$ cat src/rtl/pipeline_pkg.sv
// Shared pipeline encodings: forwarding selects, hazard FSM states,
// register-zero constant and stall-count values.
package pipeline_pkg;

  typedef enum logic [1:0] {
    FWD_ID  = 2'b00,
    FWD_WB  = 2'b01,
    FWD_MEM = 2'b10
  } fwdSel_t;

  typedef enum logic {
    RUN  = 1'b0,
    HOLD = 1'b1
  } hzState_t;

  typedef logic [1:0] need_t;

  localparam logic [4:0] REG_ZERO = 5'd0;

  localparam need_t NEED_0 = 2'd0;
  localparam need_t NEED_1 = 2'd1;
  localparam need_t NEED_2 = 2'd2;

endpackage

$ cat src/rtl/hazard_control_if.sv
// Hazard unit bundle: ID/EX/MEM hazard inputs, stall/flush controls
// and performance counters. master = pipeline side, slave = hazard unit.
interface hazard_control_if #(
  parameter int CNT_W = 16
);
  logic [4:0]       IfIdRegRs;
  logic [4:0]       IfIdRegRt;
  logic             IfIdUsesRt;
  logic             Branch;
  logic             BranchTaken;
  logic             Jump;
  logic             IdExMemRead;
  logic             IdExRegWrite;
  logic [4:0]       IdExRegRd;
  logic             ExMemMemRead;
  logic [4:0]       ExMemRegRd;
  logic             PcWrite;
  logic             IfIdWrite;
  logic             IfIdFlush;
  logic             IdExFlush;
  logic             Stalling;
  logic [CNT_W-1:0] StallCycles;
  logic [CNT_W-1:0] FlushCount;

  modport master (
    output IfIdRegRs, IfIdRegRt, IfIdUsesRt,
    output Branch, BranchTaken, Jump,
    output IdExMemRead, IdExRegWrite, IdExRegRd,
    output ExMemMemRead, ExMemRegRd,
    input  PcWrite, IfIdWrite, IfIdFlush,
    input  IdExFlush, Stalling,
    input  StallCycles, FlushCount
  );

  modport slave (
    input  IfIdRegRs, IfIdRegRt, IfIdUsesRt,
    input  Branch, BranchTaken, Jump,
    input  IdExMemRead, IdExRegWrite, IdExRegRd,
    input  ExMemMemRead, ExMemRegRd,
    output PcWrite, IfIdWrite, IfIdFlush,
    output IdExFlush, Stalling,
    output StallCycles, FlushCount
  );
endinterface

$ cat src/rtl/hazard_control_sat_counter.sv
// Saturating up-counter: clk, rst (async high), en, count.
// Sticks at all-ones instead of wrapping.
module sat_counter #(
  parameter int W = 16
) (
  input  logic         clk,
  input  logic         rst,
  input  logic         en,
  output logic [W-1:0] count
);

  always_ff @(posedge clk or posedge rst) begin
    if (rst) begin
      count <= '0;
    end else if (en && (count != '1)) begin
      count <= count + W'(1);
    end
  end

endmodule

$ cat src/rtl/hazard_control.sv
// Hazard detection and stall/flush control in ID.
// Ports: clk, rst (async high), hz (hazard_control_if.slave).
module hazard_control
  import pipeline_pkg::*;
#(
  parameter int CNT_W = 16
) (
  input logic             clk,
  input logic             rst,
  hazard_control_if.slave hz
);

  hzState_t state;
  need_t    need;
  logic     matchEx;
  logic     matchMem;
  logic     loadUse;
  logic     brAlu;
  logic     brLoadEx;
  logic     brLoadMem;
  logic     stall;
  logic     flush;

  assign matchEx = (hz.IdExRegRd != REG_ZERO) &&
    ((hz.IdExRegRd == hz.IfIdRegRs) ||
     (hz.IfIdUsesRt && hz.IdExRegRd == hz.IfIdRegRt));

  assign matchMem = (hz.ExMemRegRd != REG_ZERO) &&
    ((hz.ExMemRegRd == hz.IfIdRegRs) ||
     (hz.IfIdUsesRt && hz.ExMemRegRd == hz.IfIdRegRt));

  assign loadUse   = hz.IdExMemRead && matchEx;
  assign brAlu     = hz.Branch && hz.IdExRegWrite &&
                     !hz.IdExMemRead && matchEx;
  assign brLoadEx  = hz.Branch && hz.IdExMemRead && matchEx;
  assign brLoadMem = hz.Branch && hz.ExMemMemRead && matchMem;

  always_comb begin
    need = NEED_0;
    if (loadUse || brAlu || brLoadMem) need = NEED_1;
    if (brLoadEx) need = NEED_2;
  end

  // HOLD stalls regardless of what is now in EX/MEM.
  assign stall = (state == HOLD) || (need != NEED_0);
  // A stalled branch is not resolved yet, so it must not flush.
  assign flush = !stall &&
                 ((hz.Branch && hz.BranchTaken) || hz.Jump);

  always_ff @(posedge clk or posedge rst) begin
    if (rst) begin
      state <= RUN;
    end else begin
      unique case (state)
        RUN:  state <= (need == NEED_2) ? HOLD : RUN;
        HOLD: state <= RUN;
      endcase
    end
  end

  assign hz.PcWrite   = !stall;
  assign hz.IfIdWrite = !stall;
  assign hz.IdExFlush = stall;
  assign hz.Stalling  = stall;
  assign hz.IfIdFlush = flush;

  sat_counter #(.W(CNT_W)) uStallCnt (
    .clk   (clk),
    .rst   (rst),
    .en    (stall),
    .count (hz.StallCycles)
  );

  sat_counter #(.W(CNT_W)) uFlushCnt (
    .clk   (clk),
    .rst   (rst),
    .en    (flush),
    .count (hz.FlushCount)
  );

endmodule

$ cat src/flat_wrapper.sv
// flat-port wrapper written by rule: the top's interface ports become plain ports
module hazard_control_flat import pipeline_pkg::*;
#(
  parameter int CNT_W = 16
)
  (clk, rst, hz_IfIdRegRs, hz_IfIdRegRt, hz_IfIdUsesRt, hz_Branch, hz_BranchTaken, hz_Jump, hz_IdExMemRead, hz_IdExRegWrite, hz_IdExRegRd, hz_ExMemMemRead, hz_ExMemRegRd, hz_PcWrite, hz_IfIdWrite, hz_IfIdFlush, hz_IdExFlush, hz_Stalling, hz_StallCycles, hz_FlushCount);
  hazard_control_if #(.CNT_W(CNT_W)) hz_i ();
  input logic clk;
  input logic rst;
  input wire logic [$bits(hz_i.IfIdRegRs)-1:0] hz_IfIdRegRs;
  input wire logic [$bits(hz_i.IfIdRegRt)-1:0] hz_IfIdRegRt;
  input wire logic [$bits(hz_i.IfIdUsesRt)-1:0] hz_IfIdUsesRt;
  input wire logic [$bits(hz_i.Branch)-1:0] hz_Branch;
  input wire logic [$bits(hz_i.BranchTaken)-1:0] hz_BranchTaken;
  input wire logic [$bits(hz_i.Jump)-1:0] hz_Jump;
  input wire logic [$bits(hz_i.IdExMemRead)-1:0] hz_IdExMemRead;
  input wire logic [$bits(hz_i.IdExRegWrite)-1:0] hz_IdExRegWrite;
  input wire logic [$bits(hz_i.IdExRegRd)-1:0] hz_IdExRegRd;
  input wire logic [$bits(hz_i.ExMemMemRead)-1:0] hz_ExMemMemRead;
  input wire logic [$bits(hz_i.ExMemRegRd)-1:0] hz_ExMemRegRd;
  output wire logic [$bits(hz_i.PcWrite)-1:0] hz_PcWrite;
  output wire logic [$bits(hz_i.IfIdWrite)-1:0] hz_IfIdWrite;
  output wire logic [$bits(hz_i.IfIdFlush)-1:0] hz_IfIdFlush;
  output wire logic [$bits(hz_i.IdExFlush)-1:0] hz_IdExFlush;
  output wire logic [$bits(hz_i.Stalling)-1:0] hz_Stalling;
  output wire logic [$bits(hz_i.StallCycles)-1:0] hz_StallCycles;
  output wire logic [$bits(hz_i.FlushCount)-1:0] hz_FlushCount;
  assign hz_i.IfIdRegRs = hz_IfIdRegRs;
  assign hz_i.IfIdRegRt = hz_IfIdRegRt;
  assign hz_i.IfIdUsesRt = hz_IfIdUsesRt;
  assign hz_i.Branch = hz_Branch;
  assign hz_i.BranchTaken = hz_BranchTaken;
  assign hz_i.Jump = hz_Jump;
  assign hz_i.IdExMemRead = hz_IdExMemRead;
  assign hz_i.IdExRegWrite = hz_IdExRegWrite;
  assign hz_i.IdExRegRd = hz_IdExRegRd;
  assign hz_i.ExMemMemRead = hz_ExMemMemRead;
  assign hz_i.ExMemRegRd = hz_ExMemRegRd;
  assign hz_PcWrite = hz_i.PcWrite;
  assign hz_IfIdWrite = hz_i.IfIdWrite;
  assign hz_IfIdFlush = hz_i.IfIdFlush;
  assign hz_IdExFlush = hz_i.IdExFlush;
  assign hz_Stalling = hz_i.Stalling;
  assign hz_StallCycles = hz_i.StallCycles;
  assign hz_FlushCount = hz_i.FlushCount;
  hazard_control #(.CNT_W(CNT_W)) u_core (.clk(clk), .rst(rst), .hz(hz_i));
endmodule
$ cat config.mk
export PLATFORM = asap7
export DESIGN_NAME = hazard_control_flat
export DESIGN_NICKNAME = d
export VERILOG_FILES = /design/src/rtl/pipeline_pkg.sv /design/src/rtl/hazard_control_if.sv /design/src/rtl/hazard_control_sat_counter.sv /design/src/rtl/hazard_control.sv /design/src/flat_wrapper.sv
export SDC_FILE = /design/constraint.sdc
export NUM_CORES = 1
export LEC_CHECK = 0
export BUFFER_PORTS_ARGS = -buffer_cell BUFx2_ASAP7_75t_R
export CAP_MARGIN = 20
export CORE_MARGIN = 1.5
export CORE_UTILIZATION = 56
export CORNER = BC
export CTS_BUF_LIST = BUFx8_ASAP7_75t_R
export CTS_CLUSTER_SIZE = 16
export DETAILED_ROUTE_END_ITERATION = 12
export PLACE_DENSITY = 0.88
export SLEW_MARGIN = 30
export SYNTH_ARGS = -nofsm -noshare
export SYNTH_HDL_FRONTEND = slang
export SYNTH_SLANG_ARGS = --single-unit
$ cat constraint.sdc
# times in ps, capacitances in fF
create_clock -name clk -period 310 [get_ports clk]
set_clock_uncertainty 15 [all_clocks]
set_input_delay 31 -clock clk [delete_from_list [all_inputs] [get_ports clk]]
set_output_delay 31 -clock clk [all_outputs]
set_load 5 [all_outputs]
$ cat asap7_excerpts/config.mk
# From asap7/config.mk (excerpt)
# The design's config.mk overrides what is set with ?=.
export DONT_USE_CELLS          = *x1p*_ASAP7* *xp*_ASAP7*
export DONT_USE_CELLS          += SDF* ICG*
export MIN_ROUTING_LAYER       ?= M2
export MIN_CLK_ROUTING_LAYER   ?= M4
export MAX_ROUTING_LAYER       ?= M7
$ cat asap7_excerpts/tech.lef
# From asap7/lef/asap7_tech_1x_201209.lef (excerpt)
LAYER M2
  TYPE ROUTING ;
  DIRECTION HORIZONTAL ;
  WIDTH 0.018 ;
  PITCH 0.045 0.036 ;
END M2
LAYER M3
  TYPE ROUTING ;
  DIRECTION VERTICAL ;
  PITCH 0.036 ;
  WIDTH 0.018 ;
END M3
LAYER M4
  TYPE ROUTING ;
  DIRECTION HORIZONTAL ;
  PITCH 0.048 ;
  WIDTH 0.024 ;
END M4
LAYER M5
  TYPE ROUTING ;
  DIRECTION VERTICAL ;
  PITCH 0.048 ;
  WIDTH 0.024 ;
END M5
LAYER M6
  TYPE ROUTING ;
  DIRECTION HORIZONTAL ;
  PITCH 0.064 ;
  WIDTH 0.032 ;
END M6
LAYER M7
  TYPE ROUTING ;
  DIRECTION VERTICAL ;
  PITCH 0.064 ;
  WIDTH 0.032 ;
  TYPE ROUTING ;
  DIRECTION VERTICAL ;
END M7
# From asap7/lef/asap7sc7p5t_28_R_1x_220121a.lef (excerpt)
SITE asap7sc7p5t
  CLASS CORE ;
  SIZE 0.054 BY 0.270 ;
END asap7sc7p5t
$ cat asap7_excerpts/setRC.tcl
# From asap7/setRC.tcl (excerpt)
# kohm/um and fF/um, for estimates until the routed wires are extracted.
set_layer_rc -layer M2 -resistance 4.62311E-02 -capacitance 1.84542E-01
set_layer_rc -layer M3 -resistance 3.63251E-02 -capacitance 1.53955E-01
set_layer_rc -layer M4 -resistance 2.03083E-02 -capacitance 1.89434E-01
set_layer_rc -layer M5 -resistance 1.93005E-02 -capacitance 1.71593E-01
set_layer_rc -layer M6 -resistance 1.18619E-02 -capacitance 1.76146E-01
set_layer_rc -layer M7 -resistance 1.25311E-02 -capacitance 1.47030E-01
set_wire_rc -signal -resistance 3.23151E-02 -capacitance 1.73323E-01
set_wire_rc -clock -resistance 5.13971E-02 -capacitance 1.44549E-01
$ cat asap7_excerpts/cells.lib
/* Excerpt of the cell library that the flow read, with its values unchanged. It holds, for a
   selection of cell families, the type with the most instances after synthesis (run 1). Some cells
   of the worst setup path after layout (run 1) are included. Delay tables are given for some arcs
   of that path. Where several tables fit an arc's edges, the slowest sets its delay; tables that
   set no delay on this path are left out. Further tables are examples, with their first few index
   points only. Units and nominal conditions, the same in each file, are given once. Other cells,
   attributes and tables are omitted. */
/* asap7/lib/NLDM/asap7sc7p5t_INVBUF_RVT_FF_nldm_220122.lib.gz */
library (asap7sc7p5t_INVBUF_RVT_FF_nldm_211120) {
  delay_model : table_lookup;
  capacitive_load_unit (1,ff);
  leakage_power_unit : "1pW";
  time_unit : "1ps";
  voltage_unit : "1V";
  nom_temperature : 0;
  nom_voltage : 0.77;
  operating_conditions (PVT_0P77V_0C) {
    process : 1;
    temperature : 0;
    voltage : 0.77;
  }
  cell (INVx1_ASAP7_75t_R) {
    area : 0.04374;
    leakage_power () {
      value : 32.6162;
    }
    pin (Y) {
      direction : output;
      function : "!A";
    }
    pin (A) {
      direction : input;
      capacitance : 0.683716;
    }
  }
}
/* asap7/lib/NLDM/asap7sc7p5t_SIMPLE_RVT_FF_nldm_211120.lib.gz */
library (asap7sc7p5t_SIMPLE_RVT_FF_nldm_250407) {
  lu_table_template (delay_template_7x7) {
    variable_1 : input_net_transition;
    variable_2 : total_output_net_capacitance;
  }
  cell (OR4x1_ASAP7_75t_R) {
    area : 0.10206;
    cell_leakage_power : 68.2901;
    leakage_power () {
      value : 68.2901;
    }
    pin (Y) {
      direction : output;
      function : "(A) + (B) + (C) + (D)";
    }
    pin (A) {
      direction : input;
      capacitance : 0.65693;
    }
    pin (B) {
      direction : input;
      capacitance : 0.613645;
    }
    pin (C) {
      direction : input;
      capacitance : 0.612334;
    }
    pin (D) {
      direction : input;
      capacitance : 0.630443;
    }
  }
  cell (OR5x1_ASAP7_75t_R) {
    area : 0.11664;
    pin (Y) {
      direction : output;
      function : "(A) + (B) + (C) + (D) + (E)";
      timing () {
        related_pin : "D";
        timing_sense : positive_unate;
        timing_type : combinational;
        cell_fall (delay_template_7x7) {
          index_1 ("5, 10, 20, 40, 80, 160, 320");
          index_2 ("0.72, 1.44, 2.88, 5.76, 11.52, 23.04, 46.08");
          values ( \
            "31.0154, 34.1902, 39.3472, 47.8413, 62.5728, 89.858, 143.277", \
            "31.9488, 35.1254, 40.2692, 48.7728, 63.4906, 90.7866, 144.206", \
            "33.6021, 36.7786, 41.9195, 50.4247, 65.15, 92.4509, 145.871", \
            "36.3921, 39.5975, 44.7668, 53.2798, 68.0244, 95.3381, 148.739", \
            "40.2084, 43.5131, 48.8743, 57.6098, 72.5667, 99.9795, 153.383", \
            "46.3699, 49.8347, 55.3851, 64.3203, 79.5006, 107.21, 160.851", \
            "57.3596, 61.1592, 67.1435, 76.5934, 92.1576, 120.086, 173.673" \
          );
        }
      }
    }
    pin (A) {
      direction : input;
      capacitance : 0.56734;
    }
    pin (B) {
      direction : input;
      capacitance : 0.522478;
    }
    pin (C) {
      direction : input;
      capacitance : 0.520474;
    }
    pin (D) {
      direction : input;
      capacitance : 0.52088;
    }
    pin (E) {
      direction : input;
      capacitance : 0.561649;
    }
  }
  cell (XNOR2x1_ASAP7_75t_R) {
    area : 0.17496;
    cell_leakage_power : 147.466;
    leakage_power () {
      value : 147.466;
    }
    pin (Y) {
      direction : output;
      function : "(A * B) + (!A * !B)";
      timing () {
        related_pin : "B";
        timing_sense : positive_unate;
        timing_type : combinational;
        when : "A";
        cell_rise (delay_template_7x7) {
          index_1 ("5, 10, 20, 40, 80, 160, 320");
          index_2 ("0.72, 1.44, 2.88, 5.76, 11.52, 23.04, 46.08");
          values ( \
            "14.3222, 15.7682, 18.2231, 22.494, 30.3464, 45.5787, 75.8628", \
            "15.2475, 16.6891, 19.1478, 23.4367, 31.2991, 46.5346, 76.8268", \
            "16.9695, 18.4264, 20.9045, 25.2026, 33.086, 48.3294, 78.6228", \
            "19.5197, 21.0044, 23.5344, 27.9265, 35.9312, 51.2158, 81.4997", \
            "23.2016, 24.7284, 27.3424, 31.7906, 39.8175, 55.2088, 85.5677", \
            "27.9449, 29.6063, 32.3423, 36.9622, 45.0867, 60.4646, 90.863", \
            "33.4665, 35.3585, 38.4442, 43.3694, 51.7756, 67.3256, 97.8166" \
          );
        }
      }
    }
    pin (A) {
      direction : input;
      capacitance : 1.68122;
    }
    pin (B) {
      direction : input;
      capacitance : 1.69924;
    }
  }
}
/* asap7/lib/NLDM/asap7sc7p5t_SEQ_RVT_FF_nldm_220123.lib */
library (asap7sc7p5t_SEQ_RVT_FF_nldm_220123) {
  lu_table_template (delay_template_7x7) {
    variable_1 : input_net_transition;
    variable_2 : total_output_net_capacitance;
  }
  power_lut_template (passive_power_template_7x1) {
    variable_1 : input_transition_time;
  }
  cell (DFFASRHQNx1_ASAP7_75t_R) {
    area : 0.37908;
    leakage_power () {
      value : 190.671;
    }
    pin (QN) {
      direction : output;
      function : "IQN";
      timing () {
        related_pin : "CLK";
        timing_sense : non_unate;
        timing_type : rising_edge;
        cell_fall (delay_template_7x7) {
          index_1 ("5, 10, 20, 40, 80, 160, 320");
          index_2 ("0.72, 1.44, 2.88, 5.76, 11.52, 23.04, 46.08");
          values ( \
            "36.5224, 40.4407, 46.7566, 56.3899, 71.9257, 99.6584, 153.253", \
            "38.0546, 41.9779, 48.2945, 57.9249, 73.4601, 101.169, 154.744", \
            "40.8568, 44.7739, 51.0991, 60.73, 76.2625, 103.966, 157.508", \
            "45.0069, 48.9207, 55.2367, 64.8754, 80.4174, 108.155, 161.747", \
            "50.5199, 54.4289, 60.7485, 70.3828, 85.9414, 113.695, 167.257", \
            "57.7569, 61.6462, 67.9493, 77.5765, 93.1119, 120.851, 174.49", \
            "66.8251, 70.6945, 76.9778, 86.5942, 102.135, 129.85, 183.41" \
          );
        }
      }
    }
    pin (CLK) {
      direction : input;
      capacitance : 0.503152;
      internal_power () {
        when : "(!D * !RESETN * !SETN * !QN)";
        rise_power (passive_power_template_7x1) {
          index_1 ("5, 10");
          values ( \
            "0.3345, 0.32966" \
          );
        }
      }
    }
    pin (D) {
      direction : input;
      capacitance : 0.623429;
    }
    pin (RESETN) {
      direction : input;
      capacitance : 0.802909;
    }
    pin (SETN) {
      direction : input;
      capacitance : 1.16446;
    }
    ff (IQN,IQNN) {
      clear : "!SETN";
      clocked_on : "CLK";
      next_state : "!D";
      preset : "!RESETN";
    }
  }
}
* The excerpt's cells in the synthesized netlist (run 1)
** Cells by type
- INVx1 :: count 41, area 1.793 µm²
- DFFASRHQNx1 :: count 33, area 12.510 µm²
- XNOR2x1 :: count 17, area 2.974 µm²
- OR4x1 :: count 12, area 1.225 µm²
- OR5x1 :: count 5, area 0.583 µm²
- other types (31) :: count 129, area 14.347 µm²
- all cells :: count 237, area 33.432 µm²

* Slew, load and delay along the final worst setup path (run 1)
Extracted parasitics: loads include the wires, and delays are computed at the effective capacitance, not at the whole load.
** Launch
- Path kind :: flip-flop to flip-flop
- Launch clock arrival :: 35.3 ps
** Arcs
- DFFASRHQNx1 :: arc CLK->QN, edge in and out rise->fall, wire delay to the input 0.0 ps, slew at the input 10.4 ps, fanout 4, load capacitance 3.88 fF, arc delay 51.6 ps, arrival at the output 86.9 ps
- OR5x1 :: arc D->Y, edge in and out fall->fall, wire delay to the input 0.2 ps, slew at the input 33.0 ps, fanout 3, load capacitance 3.10 fF, arc delay 44.2 ps, arrival at the output 131.4 ps
- OR4x1 :: arc B->Y, edge in and out fall->fall, wire delay to the input 0.3 ps, slew at the input 24.5 ps, fanout 2, load capacitance 2.10 fF, arc delay 32.6 ps, arrival at the output 164.3 ps
- OR4x1 :: arc D->Y, edge in and out fall->fall, wire delay to the input 0.3 ps, slew at the input 17.8 ps, fanout 10, load capacitance 8.72 fF, arc delay 49.6 ps, arrival at the output 214.2 ps
- NAND2x1 :: arc B->Y, edge in and out fall->rise, wire delay to the input 1.2 ps, slew at the input 51.9 ps, fanout 4, load capacitance 2.89 fF, arc delay 25.1 ps, arrival at the output 240.5 ps
- OR4x2 :: arc D->Y, edge in and out rise->rise, wire delay to the input 0.1 ps, slew at the input 29.8 ps, fanout 1, load capacitance 2.12 fF, arc delay 20.2 ps, arrival at the output 260.8 ps
- XNOR2x1 :: arc B->Y, edge in and out rise->rise, wire delay to the input 0.3 ps, slew at the input 11.7 ps, fanout 1, load capacitance 0.91 fF, arc delay 15.9 ps, arrival at the output 277.0 ps
** End of the path
- Arrival :: 277.1 ps
- Data required time :: 316.2 ps
- Setup slack :: 39.1 ps

==> results of run 1 <==
-- cell usage after synthesis, types with 6 or more instances --
master and instances:
NOR2x1 8, OR4x1 12, OA211x2 9, AO21x1 9
XOR2x2 9, DFFASRHQNx1 33, AND2x2 7, OR3x1 11
XNOR2x2 12, XNOR2x1 17, AND3x1 12, NAND2x1 6
BUFx2 7, INVx1 41
-- power by group through the flow --
stage | clock (mW) | combinational (mW) | sequential, mW
2_1_floorplan | 0 | 0.168 | 0.194
3_3_place_gp | 0 | 0.218 | 0.197
3_5_place_dp | 0 | 0.220 | 0.198
4_1_cts | 0.160 | 0.221 | 0.195
5_1_grt | 0.167 | 0.230 | 0.197
6_report | 0.161 | 0.223 | 0.196
-- worst max-delay path, stage by stage, from the launching register on --
cell and delay [ps]:
DFFASRHQNx1 52, OR5x1 44, OR4x1 33, OR4x1 50, NAND2x1 25, OR4x2 20, XNOR2x1 16
-- final timing paths --
check                                                       start                                      to  cells after the start
setup / recovery            u_core.uFlushCnt.count[7]$_DFFE_PP0P_   u_core.uFlushCnt.count[3]$_DFFE_PP0P_                      6
hold / removal                                                rst                  u_core.state$_DFF_PP0_                      3
setup reg to reg            u_core.uFlushCnt.count[7]$_DFFE_PP0P_   u_core.uFlushCnt.count[3]$_DFFE_PP0P_                      6
hold reg to reg            u_core.uStallCnt.count[15]$_DFFE_PP0P_  u_core.uStallCnt.count[15]$_DFFE_PP0P_                      1
max in group asynchronous                                     rst   u_core.uFlushCnt.count[8]$_DFFE_PP0P_                      4
min in group clk                                  hz_IdExRegRd[4]                  u_core.state$_DFF_PP0_                      2
-- flip-flops by register name, indices dropped and copies added (netlist names) --
signal	cells
u_core.uFlushCnt.count	16
u_core.uStallCnt.count	16
u_core.state	1
-- area by class of cell --
class | count | area [um2] | share of cell area (%)
Multi-Input combinational cell | 151 | 18.2 | 43.2
Tie cell | 33 | 1.44 | 3.44
Inverter | 41 | 1.79 | 4.27
Clock inverter | 1 | 0.0583 | 0.139
Sequential cell | 33 | 12.5 | 29.8
Tap cell | 56 | 1.63 | 3.89
Timing Repair Buffer | 69 | 5.19 | 12.4
Clock buffer | 7 | 1.22 | 2.91
-- through the flow --
step | total power [mW] | cell area, um2 | hold slack [ps]
after global placement | 0.416 | 40.4 | 25.8
after floorplan | 0.362 | 34.8 | 23.3
after CTS | 0.577 | 41.7 | 8.42
after global routing | 0.594 | 42.0 | 4.03
after detailed placement | 0.418 | 40.4 | 25.8
final | 0.579 | 42.0 | 4.53
-- metal layers --
layer | vias up | GRT usage (%) | part of all wire [%]
M7 | - | 0 | 0
M6 | 0 | 0 | 0
M5 | 0 | 2.04 | 3.0
M4 | 31 | 4.02 | 13
M3 | 192 | 16.4 | 50
M2 | 1350 | 15.4 | 34
M1 | 934 | - | -
-- cells by family (layout without fill, tap and decap cells) --
logic type / after synthesis / in the layout / share of synthesized area, %
and+or+nand+nor: 75 / 75 / 21.8
buffers and inverters: 52 / 118 / 8.11
other: 1 / 33 / 0.131
DFF: 33 / 33 / 37.4
xor gates and xnor gates: 38 / 38 / 19.0
AOI/OAI and AO/OA: 38 / 38 / 13.6
==> impl_metrics.csv, run 1 <==
group,metric,value,unit
status,status,"finished, final reports clean",
timing,period_share,87.4,%
layout,syn_to_final_growth,25.7,%
layout,antenna_cells,0,
placement,dp_slack,44.8,ps
synth,synth-seq-cells,33,
route,drc,0,
layout,nets,363,
timing,rsz0062_at_grt,"false",
global_routing,overflow,0,
synth,synth_top_area_cell,"DFFASRHQNx1",
clock_tree,cts_sinks,33,
clock_tree,htree_levels,2,
floorplanning,std_cell_rows,28,
worst_setup_path,critPathMaxFanout,10,
synth,ys_seq_area_share,37.4,%
route,drtAntennaViolNets,0,
timing,worst_slack,39.1,ps
clock_tree,cts_resized,0,
run,cap_violations,0,
placement,gp_congestion,0.579,
route,wl_m2,249,um
timing,fmax,3.69,GHz
route,vias,2507,
power,leakage,25.8,nW
timing,worstMarginPinSlew,113,ps
layout,fin_util,72.5,%
clock_tree,cts_root_buf,"BUFx8",
layout,n_fill_cell,293,
placement,dp.cells,380,
global_routing,track_usage,7.78,%
clock_tree,cts.hold.buffers_added,0,
worst_setup_path,critPathRequiredTime,316,ps
global_routing,grt_first_pass_wirelength,1130,um
worst_setup_path,worst-setup-path-type,"register to register",
clock_tree,postCtsSetupBuffers,0,
worst_setup_path,rrSetupSlack,39,ps
layout,fin_cells,391,
synth,syn_inst,237,
floorplanning,io_pins,66,
route,viasPerCell,6.41,
worst_setup_path,crit_arrival,277,ps
synth,synth_warnings,1,
route,drt-initial-drc-count,71,
route,wl_m3,372,um
route,m4WireLength,93,um
floorplanning,core-area,58.0,um2
floorplanning,start_util,57.7,%
layout,final_common_cell,"BUFx2",
floorplanning,die_x,10.7,um
synth,synth_top_cell_area_share,37.4,%
timing,final_max_slew_viol_count,0,
timing,max-slew-margin-rel,64.6,%
synth,synth_area_leaders,"DFFASRHQNx1 (37%), XNOR2x1 (8.9%), XNOR2x2 (5.8%), INVx1 (5.4%), XOR2x2 (4.3%)",
synth,synth_area_per_cell,0.141,um2
timing,finalCriticalPeriod,271,ps
clock_tree,cts_tree,"done",
floorplanning,die_area,115,um2
power,power_density,13800,mW/mm2
worst_setup_path,endpoint_kind,"register",
route,routed_wl,737,um
timing,hold_viol,0,
route,drt_first_pass_iters,4,
synth,yosys_most_used_dff,"DFFASRHQNx1",
power,p_sw,0.208,mW
worst_setup_path,startpoint_type,"register",
clock_tree,path_clk_slew,11,ps
synth,synth.cell_area,33.4,um2
power,p_int,0.370,mW
power,power_frac_clock,27.8,%
route,wl_per_cell,1.88,um
timing,tns,0,ps
power,p_seq_share,33.8,%
clock_tree,insertion_delay,36,ps
floorplanning,die_y,10.7,um
clock_tree,cts_buffers,5,
synth,synthArstFlopShare,100,%
power,ir_worst_vdd,0.00401,V
layout,final_cell_mix,"BUFx2 (66), INVx1 (41), DFFASRHQNx1 (33), TIEHIx1 (33), XNOR2x1 (17)",
global_routing,grt_max_degree,34,
layout,drive_gt1_share,39.1,%
power,switching_share,36.0,%
clock_tree,clockBufferDepth,2,
placement,io_buffer_count,65,
placement,hpwlAfterDp,578,um
worst_hold_path,hp-class,"primary input to async pin",
global_routing,first_global_vias,2388,
timing,setup_viol,0,
power,combPwrFrac,38.5,%
synth,synthDistinctLibCells,36,
(Power assumes the default switching activity.)
==> run 2, diff against run 1 <==
CELL_PAD_IN_SITES_DETAIL_PLACEMENT = 1   (was not set)
CELL_PAD_IN_SITES_GLOBAL_PLACEMENT = 1   (was not set)
CORE_UTILIZATION = 44   (was 56)
==> run 2 against run 1 <==
  * The run now ends with hold timing unresolved
  * Flip-flop and latch count unchanged
  * Setup slack got worse by 5.8 ps
  * Die area is 19% higher
  * Sequential share of layout area hardly changed
  * Maximum frequency shrank 2.1%
  * Combinational power about the same
  * Non-clock buffer count unchanged
  * First-iteration DRC count is 31% higher
  * Sequential power is essentially flat
  * Highest routed layer unchanged
==> impl_metrics.csv, run 2 (synthesized netlist as in run 1, its figures left out) <==
group,metric,value,unit
power,p_seq_share,35.0,%
floorplanning,io_pins,66,
layout,antenna_cells,0,
floorplanning,die_x,11.7,um
worst_setup_path,worst-setup-path-type,"register to register",
worst_setup_path,crit_arrival,283,ps
worst_setup_path,endpoint_kind,"register",
clock_tree,cts_tree,"done",
layout,nets,363,
floorplanning,die_y,11.7,um
clock_tree,path_clk_slew,12,ps
clock_tree,htree_levels,2,
clock_tree,insertion_delay,36,ps
worst_setup_path,critPathRequiredTime,316,ps
timing,final_max_slew_viol_count,0,
floorplanning,start_util,45.9,%
clock_tree,cts_resized,0,
global_routing,grt_first_pass_wirelength,1260,um
worst_setup_path,startpoint_type,"register",
clock_tree,cts_root_buf,"BUFx8",
layout,n_fill_cell,555,
layout,syn_to_final_growth,25.8,%
timing,hold_viol,4,
route,routed_wl,751,um
layout,final_cell_mix,"BUFx2 (66), INVx1 (42), DFFASRHQNx1 (33), TIEHIx1 (33), XNOR2x1 (17)",
route,wl_per_cell,1.90,um
timing,finalCriticalPeriod,277,ps
route,viasPerCell,6.24,
route,m4WireLength,90,um
timing,rsz0062_at_grt,"false",
worst_setup_path,critPathMaxFanout,10,
placement,gp_congestion,0.542,
worst_setup_path,path_buf_inv,0,
power,switching_share,36.5,%
power,power_density,13300,mW/mm2
layout,fin_util,57.8,%
worst_hold_path,hp-class,"primary input to async pin",
global_routing,grt_max_degree,34,
timing,period_share,89.3,%
placement,hpwlAfterDp,617,um
run,cap_violations,0,
timing,setup_viol,0,
timing,worstMarginPinSlew,110,ps
status,status,"finished with violations",
route,wl_m2,288,um
worst_setup_path,cpMaxStageDelayCell,"DFFASRHQNx1",
floorplanning,std_cell_rows,31,
floorplanning,core-area,72.8,um2
power,combPwrFrac,39.2,%
worst_setup_path,critPathTopFamily,"simple AND/OR/NAND/NOR gates",
power,power_frac_clock,25.8,%
route,vias,2471,
layout,final_common_cell,"BUFx2",
global_routing,first_global_vias,2498,
clock_tree,clockBufferDepth,2,
timing,tns,0,ps
power,leakage,25.7,nW
global_routing,overflow,0,
layout,reg.largest.list,"u_core.uFlushCnt.count x16, u_core.uStallCnt.count x16, u_core.state x1",
route,wl_m3,346,um
status,violations,"hold timing",
route,drtAntennaViolNets,0,
placement,io_buffer_count,65,
timing,max-slew-margin-rel,65.7,%
worst_setup_path,max_stage_delay,53,ps
power,p_sw,0.205,mW
layout,final-seq-area,12.5,um2
power,ir_worst_vdd,0.00328,V
layout,drive_gt1_share,38.6,%
route,drt_first_pass_iters,2,
floorplanning,die_area,137,um2
clock_tree,cts_sinks,33,
timing,holdWs,-0.687,ps
timing,fmax,3.61,GHz
clock_tree,cts_buffers,5,
worst_setup_path,crit_chain,"OR4x2 -> OR4x1 -> OR4x1 -> NAND2x1 -> OR4x2 -> XNOR2x1",
route,drc,0,
global_routing,track_usage,6.96,%
layout,multi_input_area,18.2,um2
power,p_int,0.356,mW
route,drt-initial-drc-count,93,
==> run 2: cell types whose count changed in the layout (fill, tap and decap cells not counted) <==
cell / delta
INVx2: -1
BUFx6f: -1
BUFx10: +1
BUFx8: -1
INVx1: +1
==> run 2: final timing paths <==
check                                                    endpoint  cells after the start                              startpoint  slack, ps
min in group clk                           u_core.state$_DFF_PP0_                      2                         hz_IdExRegRd[4]          5
setup / recovery            u_core.uFlushCnt.count[3]$_DFFE_PP0P_                      6   u_core.uFlushCnt.count[0]$_DFFE_PP0P_         33
max in group asynchronous  u_core.uStallCnt.count[14]$_DFFE_PP0P_                      4                                     rst        236
hold reg to reg            u_core.uStallCnt.count[15]$_DFFE_PP0P_                      1  u_core.uStallCnt.count[15]$_DFFE_PP0P_         27
setup reg to reg            u_core.uFlushCnt.count[3]$_DFFE_PP0P_                      6   u_core.uFlushCnt.count[0]$_DFFE_PP0P_         33
hold / removal             u_core.uFlushCnt.count[13]$_DFFE_PP0P_                      3                                     rst       -0.7
==> run 2: cell type report <==
cell class / instances / share of cell area [%]
tie: 33 / 3.43
clock inverter: 1 / 0.104
sequential: 33 / 29.7
timing repair buffer: 69 / 12.5
clock buffer: 6 / 2.50
inverter: 41 / 4.26
tap: 62 / 4.30
multi-input combinational: 151 / 43.2
==> run 2: worst register-to-register path, stage delays in order, from the launching register on <==
cell         delay, ps
DFFASRHQNx1         53
OR4x2               45
OR4x1               35
OR4x1               50
NAND2x1             28
OR4x2               20
XNOR2x1             16
==> run 2: metrics by stage <==
stage | setup WS (ps) | area (um2) | cells | total power [mW] | hold WS (ps)
after floorplan | 51.3 | 34.8 | 269 | 0.362 | 23.3
after global routing | 28.8 | 42.1 | 396 | 0.577 | 0.614
after detailed placement | 38.7 | 40.5 | 386 | 0.418 | 26.7
after CTS | 37.0 | 41.6 | 393 | 0.561 | 6.54
after global placement | 42.7 | 40.5 | 386 | 0.415 | 26.3
final | 33.3 | 42.1 | 396 | 0.561 | -0.687
==> run 2: power groups by stage <==
stage	Clock [mW]	Combinational (mW)	Sequential, mW
after global placement	0	0.217	0.198
after detailed placement	0	0.219	0.199
after CTS	0.145	0.220	0.197
final	0.145	0.220	0.196
after global routing	0.149	0.230	0.198
after floorplan	0	0.168	0.194
==> run 2: repair_timing <==
item	CTS	global route
hold buffers	0	1
setup buffers	0	0
endpoints found under the hold margin	0	4
==> run 2: layer usage <==
layer | up-vias | global-route usage (%) | part of all wire (%)
M4 | 24 | 3.16 | 12
M5 | 0 | 1.84 | 3.3
M6 | 0 | 0 | 0
M3 | 156 | 13.7 | 46
M7 | - | 0 | 0
M1 | 935 | - | -
M2 | 1356 | 15.2 | 38
==> run 3, diff against run 2 <==
CORE_UTILIZATION = 35   (was 44)
PLACE_DENSITY = 0.74   (was 0.88)
==> run 3 against run 2 <==
  * Sequential share of layout area about the same
  * Core utilization fell by 12 points
  * Highest routed layer unchanged
  * The run now ends clean
  * Maximum frequency increased by 1.3%
  * Combinational power barely moved
  * Register-to-register slack better by 3 ps
==> impl_metrics.csv, run 3 (synthesized netlist as in run 1, its figures left out) <==
group,metric,value,unit
timing,hold_viol,0,
worst_setup_path,endpoint_kind,"register",
clock_tree,cts_root_buf,"BUFx8",
global_routing,grt_use_m3,11.7,%
global_routing,grt_first_pass_wirelength,1230,um
clock_tree,path_clk_slew,11,ps
route,vias,2466,
floorplanning,std_cell_rows,35,
clock_tree,cts_resized,0,
layout,antenna_cells,0,
global_routing,busiest_layer,"M2",
layout,final_common_cell,"BUFx2",
floorplanning,die_area,163,um2
timing,worstMarginPinSlew,80.0,ps
timing,setup_viol,0,
layout,n_fill_cell,617,
worst_setup_path,crit_arrival,280,ps
global_routing,m4_usage,2.59,%
layout,drive_gt1_share,38.8,%
layout,reg.largest.list,"u_core.uFlushCnt.count x16, u_core.uStallCnt.count x16, u_core.state x1",
route,drt-initial-drc-count,41,
clock_tree,cts_buffers,5,
layout,syn_to_final_growth,25.9,%
global_routing,grt_max_degree,34,
floorplanning,io_pins,66,
worst_setup_path,rrSetupSlack,37,ps
route,drc,0,
route,viasPerCell,6.09,
clock_tree,insertion_delay,36,ps
placement,gp_congestion,0.558,
placement,dpl_cell_area,41.0,um2
timing,period_share,88.2,%
timing,fmax,3.66,GHz
global_routing,grt_use_m2,12.3,%
layout,final_cell_mix,"BUFx2 (65), INVx1 (42), DFFASRHQNx1 (33), TIEHIx1 (33), XNOR2x1 (17)",
worst_setup_path,startpoint_type,"register",
placement,hpwlAfterDp,629,um
clock_tree,cts.hold.buffers_added,0,
status,status,"finished, final reports clean",
worst_hold_path,hp-class,"primary input to async pin",
global_routing,overflow,0,
placement,dp.cells,397,
global_routing,first_global_vias,2503,
clock_tree,cts_sinks,33,
timing,final_max_slew_viol_count,0,
clock_tree,clockBufferDepth,2,
timing,rsz0062_at_grt,"false",
layout,fin_cells,405,
route,routed_wl,765,um
clock_tree,cts_tree,"done",
power,power_density,13000,mW/mm2
layout,stdcell_area,42.1,um2
power,leakage,25.6,nW
worst_setup_path,critPathMaxFanout,10,
clock_tree,postCtsSetupBuffers,0,
worst_setup_path,worst-setup-path-type,"register to register",
placement,io_buffer_count,65,
floorplanning,die_y,12.8,um
worst_setup_path,critPathRequiredTime,317,ps
clock_tree,htree_levels,2,
floorplanning,start_util,36.4,%
floorplanning,die_x,12.8,um
floorplanning,core-area,91.9,um2
layout,nets,363,
route,drt_first_pass_iters,3,
route,drtAntennaViolNets,0,
power,finalPower,0.548,mW
global_routing,track_usage,5.79,%
timing,tns,0,ps
power,ir_worst_vdd,0.00439,V
timing,max-slew-margin-rel,75.0,%
run,cap_violations,0,
route,wl_per_cell,1.89,um
timing,finalCriticalPeriod,273,ps
[run 3: cell types whose count changed in the layout (fill, tap and decap cells not counted), sizes merged]
cell  previous run  this run
BUF             75        74
INV             42        44
[run 3: critical path, stage by stage (launching register included)]
cell and delay, ps:
DFFASRHQNx1 52, OR4x2 44, OR4x1 34, OR4x1 50
NAND2x1 25, OR4x1 20, XNOR2x1 16
[run 3: path summary, 6_finish.rpt]
| path | startpoint | end | cells past startpoint |
|---|---|---|---|
| worst max register to register | u_core.uFlushCnt.count[0]$_DFFE_PP0P_ | u_core.uFlushCnt.count[5]$_DFFE_PP0P_ | 6 |
| min in group clk | hz_IdExRegRd[4] | u_core.state$_DFF_PP0_ | 2 |
| worst min-delay path | rst | u_core.uFlushCnt.count[15]$_DFFE_PP0P_ | 3 |
| worst min register to register | u_core.uStallCnt.count[15]$_DFFE_PP0P_ | u_core.uStallCnt.count[15]$_DFFE_PP0P_ | 1 |
| max in group asynchronous | rst | u_core.state$_DFF_PP0_ | 3 |
| worst max-delay path | u_core.uFlushCnt.count[0]$_DFFE_PP0P_ | u_core.uFlushCnt.count[5]$_DFFE_PP0P_ | 6 |
[run 3: area by class of cell]
class / count / area [um2] / area share, %
Clock buffer: 5 / 0.875 / 2.08
Tie cell: 33 / 1.44 / 3.43
Clock inverter: 3 / 0.160 / 0.381
Multi-Input combinational cell: 151 / 18.2 / 43.2
Timing Repair Buffer: 69 / 5.09 / 12.1
Sequential cell: 33 / 12.5 / 29.7
Tap cell: 70 / 2.04 / 4.85
Inverter: 41 / 1.79 / 4.26
[run 3: per-stage QoR]
| step | util, % | setup WS (ps) | hold WS, ps |
|---|---|---|---|
| after floorplan | - | 51.3 | 23.3 |
| after global placement | 44.7 | 46.6 | 24.6 |
| after detailed placement | 44.7 | 42.5 | 25.3 |
| after CTS | 45.8 | 40.2 | 5.56 |
| after global routing | 45.8 | 31.9 | 6.19 |
| final | 45.8 | 36.7 | 3.37 |
[run 3: power breakdown]
group	leakage [nW]	switching (mW)	internal (mW)
Combinational	20.8	0.120	0.0982
Sequential	3.90	0.0255	0.169
Clock	0.843	0.0587	0.0757
Total	25.6	0.205	0.343
[run 3: layer usage]
| metal | vias to the layer above | share of wire, % | wire (um) |
|---|---|---|---|
| M4 | 32 | 9.9 | 76 |
| M3 | 141 | 47 | 360 |
| M5 | 0 | 3.8 | 29 |
| M2 | 1355 | 39 | 299 |
| M7 | - | 0 | 0 |
| M1 | 938 | - | - |
| M6 | 0 | 0 | 0 |
